$ cat config.mk
export PLATFORM = asap7
export DESIGN_NAME = bin_to_bcd_signed_flat
export DESIGN_NICKNAME = d
export VERILOG_FILES = /design/src/rtl/bin_to_bcd_signed_pkg.sv /design/src/rtl/bin_to_bcd_signed_if.sv /design/src/rtl/bin_to_bcd_signed_add_three.sv /design/src/rtl/bin_to_bcd_signed.sv /design/src/flat_wrapper.sv
export SDC_FILE = /design/constraint.sdc
export NUM_CORES = 1
export LEC_CHECK = 0
export ABC_AREA = 0
export BUFFER_PORTS_ARGS = -buffer_cell BUFx2_ASAP7_75t_R
export CAP_MARGIN = 20
export CORE_UTILIZATION = 60
export CORNER = TC
export CTS_CLUSTER_SIZE = 10
export DETAILED_ROUTE_END_ITERATION = 16
export PLACE_DENSITY = 0.89
export SLEW_MARGIN = 20
export SYNTH_ARGS = -nofsm -noshare
export SYNTH_HDL_FRONTEND = slang
export SYNTH_HIERARCHICAL = 1
export SYNTH_MINIMUM_KEEP_SIZE = 0
export SYNTH_SLANG_ARGS = --single-unit
$ cat constraint.sdc
# times in ps, capacitances in fF
create_clock -name clk -period 540 [get_ports clk]
set_input_delay 54 -clock clk [delete_from_list [all_inputs] [get_ports clk]]
set_output_delay 54 -clock clk [all_outputs]
set_load 1 [all_outputs]
$ cat src/rtl/bin_to_bcd_signed_pkg.sv
// Shared definitions for the multiplier datapath: FSM encoding, BCD digit
// count and the per-digit double-dabble correction.
package bin_to_bcd_signed_pkg;

  localparam int DIGITS  = 3;
  localparam int DIGIT_W = 4;

  typedef enum logic [1:0] {
    IDLE  = 2'd0,
    SHIFT = 2'd1,
    DONE  = 2'd2
  } state_t;

  // A digit of 5 or more would overflow past 9 when doubled by the next shift.
  function automatic logic [DIGIT_W-1:0] add_three(input logic [DIGIT_W-1:0] digit);
    return (digit >= 4'd5) ? digit + 4'd3 : digit;
  endfunction

endpackage

$ cat src/rtl/bin_to_bcd_signed_if.sv
// Request/result bundle between the multiplier and the signed BCD converter.
interface bin_to_bcd_signed_if #(
  parameter int WORD_LENGTH = 5
);
  logic                       start;
  logic [2*WORD_LENGTH-1:0]   Data;
  logic                       busy;
  logic                       done;
  logic                       Sign;
  logic [3:0]                 Units;
  logic [3:0]                 Tens;
  logic [3:0]                 Hundreds;

  modport master (
    output start, Data,
    input  busy, done, Sign, Units, Tens, Hundreds
  );

  modport slave (
    input  start, Data,
    output busy, done, Sign, Units, Tens, Hundreds
  );
endinterface

$ cat src/rtl/bin_to_bcd_signed_add_three.sv
// Double-dabble correction for one BCD digit: add 3 when the digit is >= 5.
module bcd_add_three
  import bin_to_bcd_signed_pkg::*;
(
  input  logic [DIGIT_W-1:0] digit_in,
  output logic [DIGIT_W-1:0] digit_out
);

  assign digit_out = add_three(digit_in);

endmodule

$ cat src/rtl/bin_to_bcd_signed.sv
// Signed binary-to-BCD converter for the multiplier product, one bit per
// cycle (double dabble) with a fixed 2*WORD_LENGTH+1 cycle latency.
//
//   state | meaning
//   IDLE  | waiting for start; result outputs hold the last conversion
//   SHIFT | one correct-and-shift step per cycle, 2*WORD_LENGTH steps
//   DONE  | publish sign and digits, pulse done, return to IDLE
module bin_to_bcd_signed
  import bin_to_bcd_signed_pkg::*;
#(
  parameter int WORD_LENGTH = 5
) (
  input  logic                  clk,
  input  logic                  reset,
  bin_to_bcd_signed_if.slave    bus
);

  localparam int MAG_W = 2 * WORD_LENGTH;
  localparam int BCD_W = DIGITS * DIGIT_W;
  localparam int STEPS = 2 * WORD_LENGTH;
  localparam int CNT_W = $clog2(STEPS + 1);

  localparam logic [CNT_W-1:0] LAST_STEP = CNT_W'(STEPS - 1);

  state_t             state, state_next;

  logic               sign_q;
  logic [MAG_W-1:0]   mag_q;
  logic [BCD_W-1:0]   bcd_q;
  logic [BCD_W-1:0]   bcd_adj;
  logic [CNT_W-1:0]   cnt_q;

  logic               sign_out;
  logic [DIGIT_W-1:0] units_out;
  logic [DIGIT_W-1:0] tens_out;
  logic [DIGIT_W-1:0] hundreds_out;
  logic               done_q;

  logic               data_neg;
  logic [MAG_W-1:0]   data_mag;
  logic               busy_c;

  // The most negative input negates to itself, which read unsigned is the
  // correct magnitude 2^(MAG_W-1).
  assign data_neg = bus.Data[MAG_W-1];
  assign data_mag = data_neg ? (~bus.Data) + MAG_W'(1) : bus.Data;

  for (genvar g = 0; g < DIGITS; g++) begin : g_digit
    bcd_add_three u_add_three (
      .digit_in  (bcd_q[g*DIGIT_W +: DIGIT_W]),
      .digit_out (bcd_adj[g*DIGIT_W +: DIGIT_W])
    );
  end

  always_ff @(posedge clk or negedge reset) begin
    if (!reset) begin
      state <= IDLE;
    end else begin
      state <= state_next;
    end
  end

  always_comb begin
    state_next = state;
    busy_c     = 1'b0;
    unique case (state)
      IDLE: begin
        if (bus.start) begin
          state_next = SHIFT;
        end
      end
      SHIFT: begin
        busy_c = 1'b1;
        if (cnt_q == LAST_STEP) begin
          state_next = DONE;
        end
      end
      DONE: begin
        busy_c     = 1'b1;
        state_next = IDLE;
      end
      default: begin
        state_next = IDLE;
      end
    endcase
  end

  // Working registers: loaded on an accepted start, stepped in SHIFT.
  always_ff @(posedge clk or negedge reset) begin
    if (!reset) begin
      sign_q <= 1'b0;
      mag_q  <= '0;
      bcd_q  <= '0;
      cnt_q  <= '0;
    end else begin
      unique case (state)
        IDLE: begin
          if (bus.start) begin
            sign_q <= data_neg;
            mag_q  <= data_mag;
            bcd_q  <= '0;
            cnt_q  <= '0;
          end
        end
        SHIFT: begin
          {bcd_q, mag_q} <= {bcd_adj[BCD_W-2:0], mag_q, 1'b0};
          cnt_q          <= cnt_q + CNT_W'(1);
        end
        default: begin
        end
      endcase
    end
  end

  // Result registers change only on the DONE edge so the outputs hold
  // between conversions.
  always_ff @(posedge clk or negedge reset) begin
    if (!reset) begin
      sign_out     <= 1'b0;
      units_out    <= '0;
      tens_out     <= '0;
      hundreds_out <= '0;
      done_q       <= 1'b0;
    end else begin
      done_q <= 1'b0;
      if (state == DONE) begin
        sign_out     <= sign_q;
        units_out    <= bcd_q[0*DIGIT_W +: DIGIT_W];
        tens_out     <= bcd_q[1*DIGIT_W +: DIGIT_W];
        hundreds_out <= bcd_q[2*DIGIT_W +: DIGIT_W];
        done_q       <= 1'b1;
      end
    end
  end

  assign bus.busy     = busy_c;
  assign bus.done     = done_q;
  assign bus.Sign     = sign_out;
  assign bus.Units    = units_out;
  assign bus.Tens     = tens_out;
  assign bus.Hundreds = hundreds_out;

endmodule

$ cat src/flat_wrapper.sv
// flat-port wrapper written by rule: the top's interface ports become plain ports
module bin_to_bcd_signed_flat import bin_to_bcd_signed_pkg::*;
#(
  parameter int WORD_LENGTH = 5
)
  (clk, reset, bus_start, bus_Data, bus_busy, bus_done, bus_Sign, bus_Units, bus_Tens, bus_Hundreds);
  bin_to_bcd_signed_if #(.WORD_LENGTH(WORD_LENGTH)) bus_i ();
  input  logic clk;
  input  logic reset;
  input wire logic [$bits(bus_i.start)-1:0] bus_start;
  input wire logic [$bits(bus_i.Data)-1:0] bus_Data;
  output wire logic [$bits(bus_i.busy)-1:0] bus_busy;
  output wire logic [$bits(bus_i.done)-1:0] bus_done;
  output wire logic [$bits(bus_i.Sign)-1:0] bus_Sign;
  output wire logic [$bits(bus_i.Units)-1:0] bus_Units;
  output wire logic [$bits(bus_i.Tens)-1:0] bus_Tens;
  output wire logic [$bits(bus_i.Hundreds)-1:0] bus_Hundreds;
  assign bus_i.start = bus_start;
  assign bus_i.Data = bus_Data;
  assign bus_busy = bus_i.busy;
  assign bus_done = bus_i.done;
  assign bus_Sign = bus_i.Sign;
  assign bus_Units = bus_i.Units;
  assign bus_Tens = bus_i.Tens;
  assign bus_Hundreds = bus_i.Hundreds;
  bin_to_bcd_signed #(.WORD_LENGTH(WORD_LENGTH)) u_core (.clk(clk), .reset(reset), .bus(bus_i));
endmodule
# == Word level (Yosys, flattened, before mapping) ==
# Cells that the tools add are included.
# word_totals
reg_bits,43
in_bits,13
output_inout_bits,15
word_cells,45
# op_classes
add_sub_neg,5
n_lt_le_gt_ge,3
eq_ne,5
mux,15
bitwise,1
reduce_logical,6
# ops
operator,n
12-bit case mux with 2 select lines,1
10-bit 2-to-1 mux,2
10-bit case mux with 2 select lines,1
"4-bit by 3-bit greater-or-equal comparator with 1-bit output, second input constant",3
12-bit 2-to-1 mux,1
4-bit 2-to-1 mux,3
"10-bit by 1-bit adder with 10-bit output, second input constant",1
10-bit inverter,1
"4-bit by 2-bit adder with 4-bit output, second input constant",2
4-bit case mux with 2 select lines,1
2-bit AND reduction,3
"4-bit by 1-bit adder with 4-bit output, second input constant",1
"4-bit equality test, second input constant",1
2-bit 2-to-1 mux,2
2-bit case mux with 2 select lines,1
"3-bit by 2-bit adder with 3-bit output, second input constant",1
3-bit 2-to-1 mux,1
"2-bit by 1-bit equality test with 1-bit output, second input constant",1
"2-bit equality test, second input constant",1
2-bit logical NOT,1
1-bit 2-to-1 mux,2
"2-bit by 1-bit inequality test with 1-bit output, second input constant",1
"2-bit inequality test, second input constant",1
2-bit nonzero test,1
2-bit OR reduction,1

# == Longest topological paths before layout ==
# Gate-level depths: netlist of the first run.
# depth
word_depth,5
ltp_mapped,5
mapped_depth_nobuf,5

# == Modules after synthesis ==
# Netlist of the first run, hierarchy kept.
# modules_own_cells
module,instances,cells_each,area_per_inst_um2,seq_area_each_um2
bin_to_bcd_signed,1,208,31.114,16.300
bcd_add_three,3,13,1.283,0.000

# == Worst setup path after synthesis of the first run ==
# OpenSTA, ideal clock, no wires.
# synth_path
path_kind,register to register
startpoint,register u_core.state[0]
endpoint,register u_core.mag_q[6]
setup_time_ps,27.6
t_arrival_ps,208.0
required_time_ps,512.4
path_slack_ps,304.5
path_stages_with_launch,6
path_buffers,1
synth_period_minus_slack_ps,235.5
cell_sequence,DFFASRHQNx1 -> INVx1 -> OAI21x1 -> BUFx2 -> AO21x1 -> OAI22x1
# synth_via
elab_chain_len,3
elab_cells_between_ends,6
cone_classes,2 x eq/ne; 1 x mux; 3 x reduce/logical
# synth_lines
item,line_no,text
from (decl),bin_to_bcd_signed.sv:25,"state_t state, state_next;"
from (signal assigned),bin_to_bcd_signed.sv:59,state <= state_next;
2-bit by 1-bit equality test with 1-bit output or 2-bit logical NOT (tied branches),bin_to_bcd_signed.sv:96,unique case (state)
2-bit nonzero test (no source line) or 2-bit inequality test (tied branches),--,
2-bit AND reduction (no source line),--,
to (signal assigned),bin_to_bcd_signed.sv:100,mag_q <= data_mag;
to (signal assigned),bin_to_bcd_signed.sv:106,"{bcd_q, mag_q} <= {bcd_adj[BCD_W-2:0], mag_q, 1'b0};"
to (decl),bin_to_bcd_signed.sv:28,logic [MAG_W-1:0] mag_q;
# Parallel ways exist; a longest one is shown, timed or not.
# A chain may end at the register's enable or synchronous reset.

# == Worst setup path after layout of the first run ==
# layout_path
startpoint,register u_core.state[1]
endpoint,output port bus_busy
# layout_via
elab_chain_len,3
elab_cells_between_ends,4
cone_classes,2 x eq/ne; 1 x mux; 1 x reduce/logical
# layout_lines
item,line_no,text
2-bit by 1-bit equality test with 1-bit output or 2-bit equality test (tied branches),bin_to_bcd_signed.sv:66,unique case (state)
2-bit OR reduction (no source line) (*),--,
1-bit 2-to-1 mux (*),bin_to_bcd_signed.sv:66,
to (decl),flat_wrapper.sv:12,output wire logic [$bits(bus_i.busy)-1:0] bus_busy;
# Mark *: on every way between the ends. The rest lies on a longest branch, timed or not.

==> parameters.txt, run 1 <==
Parameter                              Value

STA
  Finish-stage setup viols    0
  Share of the clock period used by the worst path after layout    a little over two thirds
  Number of pins exceeding their max-slew limit in the final report    0
  Slew at the pin closest to its max-slew limit    around 180 ps
  Peak clock frequency supported by timing    2670 MHz
  Final hold violation count    0
  Headroom to the max-slew limit    43.2%
  RSZ-0062 raised after global routing    false
  Minimum period implied by the final worst setup slack    between 300 and 400 ps
  Layout Skew    5.44 ps
  Total negative slack    0 ps

Final layout
  Ratio of cells with drive above 1 in the final layout    28.8%
  FILL cells    approximately 280
  Post-Layout Cell Count    366
  Final net count    324
  Post-layout instance area    40.4 µm²
  Most used cells in the layout excluding fill and tap cells    DFFASRHQNx1_ASAP7_75t_R (43), TIEHIx1_ASAP7_75t_R (43), INVx1_ASAP7_75t_R (40)
  Area Growth Syn to Fin    16.3%
  Antenna cells    0

Route
  Vias    ~2500
  Detailed-routed wire length on M4    60 µm
  Total wire length after detailed routing    606 µm
  Number of DRC markers in iteration 0    62
  Detailed-router iteration count before antenna repair    4
  Residual antenna-violating net count after detailed routing    0
  Average wire per standard cell    1.66 µm
  Ratio of routed vias to standard cells    6.85
  DRT M2 WL    ~200 µm
  Sum of M3 wire segment lengths after detailed routing    321 µm
  Residual DRC    0

Die
  Effective utilization at floorplan    around 63%
  Y dimension of the die    9.61 µm
  Standard-cell rows    27
  Die extent in x    9.61 µm
  Total core area    55.1 µm²
  I/O pin count    28
  Area enclosed by the die boundary    92.3 µm²

CTS
  Worst-case clock buffer depth    2
  Total of cells resized after clock tree synthesis    0
  Skew-Pair Late Insertion Delay    between 50 and 60 ps
  Register clock-pin slew on the reported worst setup and hold paths    39 ps
  H-tree depth    2
  Hold-fix buffers, CTS    0
  Clock tree root driver cell    BUFx2_ASAP7_75t_R
  Number of buffers created by CTS    5
  # clock sinks    43
  TritonCTS clock tree    done
  Postcts setup bufs    0

Power and ir drop
  Switching Share    37.5%
  Share of power burned in combinational logic    49.4%
  Power per cell area    approximately 11000 nW/µm²
  Switching power total    0.173 mW
  Sequential cell fraction of total power    between 30 and 40%
  Internal power    0.289 mW
  Maximum vdd ir drop    roughly 2.5 mV
  Power share of the clock group    13.6%
  Static leakage    about 25 nW

Logic synthesis
  Synthesized area per cell    0.142 µm²
  Post-synthesis cell area    34.7 µm²
  Synthesized netlist cell count    245
  Yosys warns    36

Critical path
  Startpoint-to-endpoint class of the critical path    reg2out
  Combined buffer and inverter count along the critical path    2
  Largest stage delay on the critical path    114 ps
  Critical path startpoint    u_core/state[1]
  Data required time at the worst endpoint    486 ps
  Slack of the worst reg-to-reg path    230 ps
  CP cell instances    BUFx3, AND2x2, OR2x2, BUFx2
  Master of the slowest instance on the critical path    DFFASRHQNx1_ASAP7_75t_R
  Depth of the most critical reg-to-reg path    3
  Startpoint Class    flop
  Top delay family on crit path    flip-flops
  Crit path depth    4
  Reg-to-Reg End    u_core/mag_q[9]
  Maximum net fanout on the critical path    18
  Arr. time, crit path    320 ps
  Critical register-to-register path startpoint    u_core/state[1]
  Kind of end point of the critical path    output port
  Critical path endpoint    bus_busy

Placement
  PortBufs    27
  DP Cell Count    358
  Hpwl dp    435 µm
  Post-Place Cell Area    39.4 µm²
  Global placement routability congestion    0.514

Worst hold path
  Kind of path behind the tightest hold check    in2reg
  Number of cells traversed by the worst hold path    2

Global routing
  Overflow after GRT    0
  Vias in the first global route    2203
  All-Layer GR Usage    8.53%
  Maximum number of pins on one net before global-route repair    44
  Global-route wire length before repair    1000 µm

Run status
  Run status    finished, final reports clean

Flow run
  Count of max-cap constraint violations    0
## worst register-to-register path, stage by stage (launching register included)
cell,delay (ps)
DFFASRHQNx1_ASAP7_75t_R,115
OAI21x1_ASAP7_75t_R,96
OR5x1_ASAP7_75t_R,66
OAI21x1_ASAP7_75t_R,14
## metal layers
layer	GRT usage [%]	part of all wire (%)
M2	19.3	33
M3	17.6	53
M4	2.19	9.9
M5	2.48	3.5
M6	0	0
M7	0	0
## state kept, by name, summed over array words and instances (netlist names)
register,cells
u_core/bus.Units,4
u_core/mag_q,10
u_core/state,2
u_core/bus.Hundreds,4
u_core/bus.done,1
u_core/bus.Sign,1
u_core/sign_q,1
u_core/cnt_q,4
u_core/bcd_q,12
u_core/bus.Tens,4
## power by group through the flow
stage	registers, mW	clock network (mW)	logic (mW)
2_1_floorplan	0.168	0	0.196
3_3_place_gp	0.173	0	0.222
3_5_place_dp	0.174	0	0.226
4_1_cts	0.171	0.0634	0.227
5_1_grt	0.173	0.0659	0.240
6_report	0.171	0.0630	0.228
## through the flow
stage	utilization, %	hold slack [ps]	setup WS (ps)	power (mW)
6_report	73.2	18.4	166	0.462
5_1_grt	73.2	17.6	155	0.478
4_1_cts	73.2	18.2	169	0.461
3_5_place_dp	71.5	57.8	233	0.400
3_3_place_gp	71.5	56.4	238	0.395
2_1_floorplan	-	32.8	304	0.365
## layout make-up
class | instances | area (µm²) | area share [%]
inverter | 43 | 1.92 | 4.77
timing repair buffer | 29 | 2.14 | 5.31
tie | 43 | 1.88 | 4.66
tap | 54 | 1.57 | 3.90
clock buffer | 8 | 0.977 | 2.42
multi-input combinational | 146 | 15.6 | 38.5
sequential | 43 | 16.3 | 40.4
## how the worst min path moves through the flow
stage,startpoint,endpoint,slack (ps)
after CTS,bus_Data[0],u_core/mag_q[0],18
after floorplan,reset,u_core/bcd_q[0],33
after detailed placement,u_core/mag_q[9],u_core/bcd_q[0],58
after global routing,bus_Data[0],u_core/mag_q[0],18
after global placement,u_core/mag_q[9],u_core/bcd_q[0],56
final,bus_Data[0],u_core/mag_q[0],18
(Power assumes the default switching activity.)
==> inputs of run 2 (changes only) <==
--- a/config.mk
+++ b/config.mk
@@ -5,14 +5,14 @@
 export SDC_FILE = /design/constraint.sdc
 export NUM_CORES = 1
 export LEC_CHECK = 0
-export ABC_AREA = 0
+export ABC_AREA = 1
 export BUFFER_PORTS_ARGS = -buffer_cell BUFx2_ASAP7_75t_R
 export CAP_MARGIN = 20
-export CORE_UTILIZATION = 60
+export CORE_UTILIZATION = 54
 export CORNER = TC
 export CTS_CLUSTER_SIZE = 10
 export DETAILED_ROUTE_END_ITERATION = 16
-export PLACE_DENSITY = 0.89
+export PLACE_DENSITY = 0.84
 export SLEW_MARGIN = 20
 export SYNTH_ARGS = -nofsm -noshare
 export SYNTH_HDL_FRONTEND = slang
==> constraint.sdc (replaced) <==
# times in ps, capacitances in fF
create_clock -name clk -period 300 [get_ports clk]
set_input_delay 30 -clock clk [delete_from_list [all_inputs] [get_ports clk]]
set_output_delay 30 -clock clk [all_outputs]
set_load 1 [all_outputs]
==> parameters.txt, run 2 <==
Parameter                              Value

Die
  Die extent in x    10.3 µm (was 9.61 µm)
  Total core area    66.9 µm² (was 55.1 µm²)
  Standard-cell rows    30 (was 27)
  I/O pin count    28 (unchanged)
  Y dimension of the die    10.3 µm (was 9.61 µm)
  Area enclosed by the die boundary    106 µm² (was 92.3 µm²)
  Effective utilization at floorplan    55.6% (was 63.0%)

Route
  Average wire per standard cell    1.40 µm (was 1.66 µm)
  Detailed-router iteration count before antenna repair    2 (was 4)
  Residual antenna-violating net count after detailed routing    0 (unchanged)
  Number of DRC markers in iteration 0    49 (was 62)
  Residual DRC    0 (unchanged)
  Vias    2417 (was 2508)
  Ratio of routed vias to standard cells    6.04 (was 6.85)
  Total wire length after detailed routing    560 µm (was 606 µm)

Critical path
  Startpoint Class    flop (unchanged)
  Startpoint-to-endpoint class of the critical path    reg2out (unchanged)
  Data required time at the worst endpoint    270 ps (was 486 ps)
  Arr. time, crit path    254 ps (was 320 ps)
  Depth of the most critical reg-to-reg path    6 (was 3)
  Kind of end point of the critical path    output port (unchanged)
  Critical register-to-register path startpoint    u_core/state[0] (was u_core/state[1])
  Reg-to-Reg End    u_core/mag_q[6] (was u_core/mag_q[9])
  Slack of the worst reg-to-reg path    54 ps (was 230 ps)
  Maximum net fanout on the critical path    14 (was 18)

Final layout
  Register cell area after layout    16.3 µm² (unchanged)
  Fraction of the core area covered by cells at the end of the flow    64.7% (was 73.2%)
  FILL cells    367 (was 284)
  Post-Layout Cell Count    400 (was 366)
  Most frequent standard cell in the layout excluding fill and tap cells    INVx1_ASAP7_75t_R
  Max FFs per register    12 (unchanged)
  Antenna cells    0 (unchanged)
  Multi-input gate area in the final layout    17.4 µm² (was 15.6 µm²)
  Post-layout instance area    43.3 µm² (was 40.4 µm²)
  Ratio of cells with drive above 1 in the final layout    22.9% (was 28.8%)
  Final net count    352 (was 324)
  Area Growth Syn to Fin    16.4% (was 16.3%)
  Registers with the most flip-flops    u_core/bcd_q: 12 flops, u_core/mag_q: 10 flops (unchanged)
  Most used cells in the layout excluding fill and tap cells    INVx1_ASAP7_75t_R (47), DFFASRHQNx1_ASAP7_75t_R (43), TIEHIx1_ASAP7_75t_R (43) (was DFFASRHQNx1_ASAP7_75t_R (43), TIEHIx1_ASAP7_75t_R (43), INVx1_ASAP7_75t_R (40))
  Biggest register    u_core/bcd_q (unchanged)

Placement
  DP Cell Count    388 (was 358)
  PortBufs    27 (unchanged)
  Hpwl dp    428 µm (was 435 µm)
  Post-Place Cell Area    42.2 µm² (was 39.4 µm²)
  Global placement routability congestion    0.546 (was 0.514)

CTS
  TritonCTS clock tree    done (unchanged)
  Total of cells resized after clock tree synthesis    0 (unchanged)
  Worst-case clock buffer depth    2 (unchanged)
  Skew-Pair Late Insertion Delay    54 ps (was 55 ps)
  H-tree depth    2 (unchanged)
  Clock tree root driver cell    BUFx2_ASAP7_75t_R (unchanged)
  Number of buffers created by CTS    5 (unchanged)
  Register clock-pin slew on the reported worst setup and hold paths    37 ps (was 39 ps)
  # clock sinks    43 (unchanged)

STA
  Finish-stage setup viols    0 (unchanged)
  Final hold violation count    0 (unchanged)
  Headroom to the max-slew limit    41.5% (was 43.2%)
  Share of the clock period used by the worst path after layout    a little over nine tenths
  Number of pins exceeding their max-slew limit in the final report    0 (unchanged)
  Peak clock frequency supported by timing    3520 MHz
  RSZ-0062 raised after global routing    false (unchanged)
  Layout Skew    5.24 ps (was 5.44 ps)
  Slew at the pin closest to its max-slew limit    187 ps (was 182 ps)
  Total negative slack    0 ps (unchanged)
  Minimum period implied by the final worst setup slack    284 ps

Logic synthesis
  Synthesized netlist cell count    266 (was 245)
  Yosys warns    36 (unchanged)
  Post-synthesis cell area    37.2 µm² (was 34.7 µm²)
  Synthesized area per cell    0.140 µm² (was 0.142 µm²)

Power and ir drop
  Maximum vdd ir drop    3.99 mV (was 2.52 mV)
  Power per cell area    19900 nW/µm² (was 11400 nW/µm²)
  Static leakage    27.3 nW (was 25.4 nW)

Global routing
  Global-route wire length before repair    980 µm (was 1000 µm)
  Maximum number of pins on one net before global-route repair    44 (unchanged)
  All-Layer GR Usage    6.86% (was 8.53%)
  Overflow after GRT    0 (unchanged)
  Vias in the first global route    2241 (was 2203)

Worst hold path
  Kind of path behind the tightest hold check    in2async (was in2reg)

Flow run
  Count of max-cap constraint violations    0 (unchanged)

Run status
  Run status    finished, final reports clean (unchanged)
[run 2: changes by cell type in the layout (fill, tap and decap cells not counted), sizes merged, moves of 8 or more]
cell   before  now
INV        43   51
OR3        19    1
OA21       22    4
NOR2       12   31
NAND2       5   13
OAI21       8   23
AO21       11   20
AOI21       8   16
[run 2: worst max-delay path: stages (launching register included)]
cell and delay [ps]:
DFFASRHQNx1_ASAP7_75t_R 74, BUFx3_ASAP7_75t_R 37, NOR2x2_ASAP7_75t_R 37, OR2x2_ASAP7_75t_R 33, BUFx2_ASAP7_75t_R 18
[run 2: worst max path at each step]
stage,endpoint,cells after the start,from
after floorplan,u_core/mag_q[4],6,u_core/state[0]
after global placement,u_core/cnt_q[2],6,u_core/state[0]
after detailed placement,u_core/cnt_q[2],6,u_core/state[0]
after CTS,bus_busy,4,u_core/state[1]
after global routing,bus_busy,4,u_core/state[1]
final,bus_busy,4,u_core/state[1]
[run 2: power breakdown]
group / internal, mW / total [mW] / switching, mW
clock network: 0.0425 / 0.0946 / 0.0521
registers: 0.255 / 0.297 / 0.0424
logic: 0.202 / 0.470 / 0.268
total: 0.499 / 0.862 / 0.363
[run 2: area by class of cell]
cell class | count | area share, %
well taps | 60 | 4.04
multi-input cells | 159 | 40.2
inverters | 51 | 5.49
repair buffers | 36 | 6.46
tie cells | 43 | 4.34
flip-flops and latches | 43 | 37.6
clock buffers | 8 | 1.82
[run 2: through the flow]
| step | hold WS [ps] | worst slack [ps] | power [mW] |
|---|---|---|---|
| after detailed placement | 58.7 | 46.1 | 0.770 |
| after global placement | 58.3 | 51.2 | 0.760 |
| after CTS | 7.73 | 3.03 | 0.860 |
| after global routing | 6.71 | 4.92 | 0.897 |
| final | 5.53 | 16.1 | 0.862 |
| after floorplan | 8.84 | 67.8 | 0.706 |
[run 2: metal layers]
metal	vias up	global-route usage, %	routed length, µm
M1	967	-	-
M2	1342	15.1	217
M3	99	14.1	294
M4	9	1.95	36
M5	0	2.26	12
M6	0	0	0
M7	-	0	0
[run 2: timing repair]
| item | 4_1_cts | 5_1_grt |
|---|---|---|
| setup buffers | 0 | 3 |
| endpoints found under the setup margin | 0 | 1 |
| hold endpoints to repair | 1 | 0 |
| hold buffers | 1 | 0 |
==> inputs of run 3 (changes only) <==
--- a/config.mk
+++ b/config.mk
@@ -8,6 +8,7 @@
 export ABC_AREA = 1
 export BUFFER_PORTS_ARGS = -buffer_cell BUFx2_ASAP7_75t_R
 export CAP_MARGIN = 20
+export CORE_ASPECT_RATIO = 0.8
 export CORE_UTILIZATION = 54
 export CORNER = TC
 export CTS_CLUSTER_SIZE = 10
==> parameters.txt, run 3 (synthesized netlist as in run 2, its figures left out) <==
Parameter                              Value

Power and ir drop
  Power share of the clock group    10.4% (was 11.0%)
  Switching Share    42.5% (was 42.1%)
  Power per cell area    20000 nW/µm² (was 19900 nW/µm²)
  Switching power total    0.370 mW (was 0.363 mW)
  Maximum vdd ir drop    4.82 mV (was 3.99 mV)
  Internal power    0.500 mW (was 0.499 mW)
  Share of power burned in combinational logic    55.5% (was 54.5%)
  Sequential cell fraction of total power    34.1% (was 34.5%)
  Static leakage    28.2 nW (was 27.3 nW)

Final layout
  Ratio of cells with drive above 1 in the final layout    24.1% (was 22.9%)
  Biggest register    u_core/bcd_q (unchanged)
  Max FFs per register    12 (unchanged)
  Multi-input gate area in the final layout    17.4 µm² (unchanged)
  Area Growth Syn to Fin    17.1% (was 16.4%)
  Most used cells in the layout excluding fill and tap cells    INVx1_ASAP7_75t_R (47), DFFASRHQNx1_ASAP7_75t_R (43), TIEHIx1_ASAP7_75t_R (43) (unchanged)
  Registers with the most flip-flops    u_core/bcd_q: 12 flops, u_core/mag_q: 10 flops (unchanged)
  Final net count    357 (was 352)
  Most frequent standard cell in the layout excluding fill and tap cells    INVx1_ASAP7_75t_R (unchanged)
  Register cell area after layout    16.3 µm² (unchanged)
  Antenna cells    0 (unchanged)
  FILL cells    339 (was 367)

Global routing
  Global-route wire length before repair    1050 µm (was 980 µm)
  Maximum number of pins on one net before global-route repair    44 (unchanged)
  Overflow after GRT    0 (unchanged)
  Vias in the first global route    2401 (was 2241)
  All-Layer GR Usage    7.66% (was 6.86%)

CTS
  Total of cells resized after clock tree synthesis    0 (unchanged)
  Worst-case clock buffer depth    2 (unchanged)
  Number of buffers created by CTS    5 (unchanged)
  Register clock-pin slew on the reported worst setup and hold paths    40 ps (was 37 ps)
  # clock sinks    43 (unchanged)
  H-tree depth    2 (unchanged)
  Clock tree root driver cell    BUFx2_ASAP7_75t_R (unchanged)
  TritonCTS clock tree    done (unchanged)
  Skew-Pair Late Insertion Delay    56 ps (was 54 ps)

STA
  Headroom to the max-slew limit    38.7% (was 41.5%)
  Share of the clock period used by the worst path after layout    92.6% (was 94.6%)
  Worst hold slack after final layout    3.29 ps (was 5.53 ps)
  Number of pins exceeding their max-slew limit in the final report    0 (unchanged)
  RSZ-0062 raised after global routing    false (unchanged)
  Total negative slack    0 ps (unchanged)
  Peak clock frequency supported by timing    3600 MHz (was 3520 MHz)
  Finish-stage setup viols    0 (unchanged)
  Slew at the pin closest to its max-slew limit    196 ps (was 187 ps)
  Final hold violation count    0 (unchanged)
  Layout Skew    6.28 ps (was 5.24 ps)
  Minimum period implied by the final worst setup slack    278 ps (was 284 ps)

Die
  Standard-cell rows    27 (was 30)
  I/O pin count    28 (unchanged)
  Die extent in x    11.3 µm (was 10.3 µm)
  Effective utilization at floorplan    55.3% (was 55.6%)
  Total core area    67.3 µm² (was 66.9 µm²)
  Y dimension of the die    9.42 µm (was 10.3 µm)
  Area enclosed by the die boundary    106 µm² (about the same)

Route
  Total wire length after detailed routing    626 µm (was 560 µm)
  Number of DRC markers in iteration 0    61 (was 49)
  Detailed-router iteration count before antenna repair    4 (was 2)
  Average wire per standard cell    1.57 µm (was 1.40 µm)
  Residual antenna-violating net count after detailed routing    0 (unchanged)
  Vias    2514 (was 2417)
  Ratio of routed vias to standard cells    6.30 (was 6.04)
  Residual DRC    0 (unchanged)

Critical path
  Depth of the most critical reg-to-reg path    7 (was 6)
  Data required time at the worst endpoint    270 ps (about the same)
  Arr. time, crit path    248 ps (was 254 ps)
  Top delay family on crit path    flip-flops (unchanged)
  Combined buffer and inverter count along the critical path    3 (was 2)
  Crit path depth    5 (was 4)
  Maximum net fanout on the critical path    14 (unchanged)
  Startpoint-to-endpoint class of the critical path    reg2out (unchanged)
  Startpoint Class    flop (unchanged)
  Kind of end point of the critical path    output port (unchanged)
  CP cell instances    INVx4, BUFx3, NOR2x2, OR2x2, BUFx2 (was BUFx3, NOR2x2, OR2x2, BUFx2)
  Largest stage delay on the critical path    82 ps (was 74 ps)
  Master of the slowest instance on the critical path    DFFASRHQNx1_ASAP7_75t_R (unchanged)

Run status
  Run status    finished, final reports clean (unchanged)

Worst hold path
  Kind of path behind the tightest hold check    in2async (unchanged)

Placement
  Hpwl dp    456 µm (was 428 µm)
  PortBufs    27 (unchanged)
  Global placement routability congestion    0.542 (was 0.546)

Flow run
  Count of max-cap constraint violations    0 (unchanged)
-- run 3: cell types whose count changed in the layout (fill, tap and decap cells not counted), sizes merged --
cell | before | now
BUF | 44 | 49
-- run 3: path summary, 6_finish.rpt --
kind,endpoint,slack (ps),from
worst max-delay path,bus_busy,22,u_core/state[0]
worst min-delay path,u_core/mag_q[5],3,reset
worst max register to register,u_core/mag_q[6],41,u_core/state[1]
worst min register to register,u_core/mag_q[1],57,u_core/mag_q[1]
max in group asynchronous,u_core/bus.Hundreds[1],251,reset
min in group clk,u_core/mag_q[2],9,bus_Data[2]
-- run 3: final cells by class --
class / count / area share [%]
timing repair buffer: 41 / 7.56
clock buffer: 8 / 1.64
sequential: 43 / 37.4
tap: 54 / 3.61
inverter: 51 / 5.46
multi-input combinational: 159 / 40.0
tie: 43 / 4.32
-- run 3: metrics by stage --
step	total power [mW]	cell area, µm²	util (%)	worst slack, ps	instances
3_3_place_gp	0.761	42.1	62.5	43.9	382
6_report	0.870	43.6	64.7	22.2	399
2_1_floorplan	0.706	39.0	-	67.8	308
5_1_grt	0.903	43.6	64.7	15.8	399
3_5_place_dp	0.770	42.1	62.5	39.4	382
4_1_cts	0.861	43.1	64.1	2.13	394
-- run 3: what timing repair did --
item                       4_1_cts  5_1_grt
hold buffers                     1        0
pin swaps                        0        2
hold endpoints to repair         1        0
setup buffers                    3        5
setup endpoints to repair        1        1
-- run 3: power by group through the flow --
stage	combinational, mW	clock, mW	sequential [mW]
6_report	0.482	0.0907	0.297
5_1_grt	0.506	0.0969	0.300
4_1_cts	0.473	0.0915	0.297
3_5_place_dp	0.466	0	0.304
3_3_place_gp	0.458	0	0.303
2_1_floorplan	0.408	0	0.298
-- run 3: metal layers --
metal  vias to the layer above  GRT usage, %  wire length, µm
M1                         978             -                -
M2                        1410          17.6              239
M3                         109          15.5              322
M4                          17          2.24               50
M5                           0          1.97               13
M6                           0             0                0
M7                           -             0                0
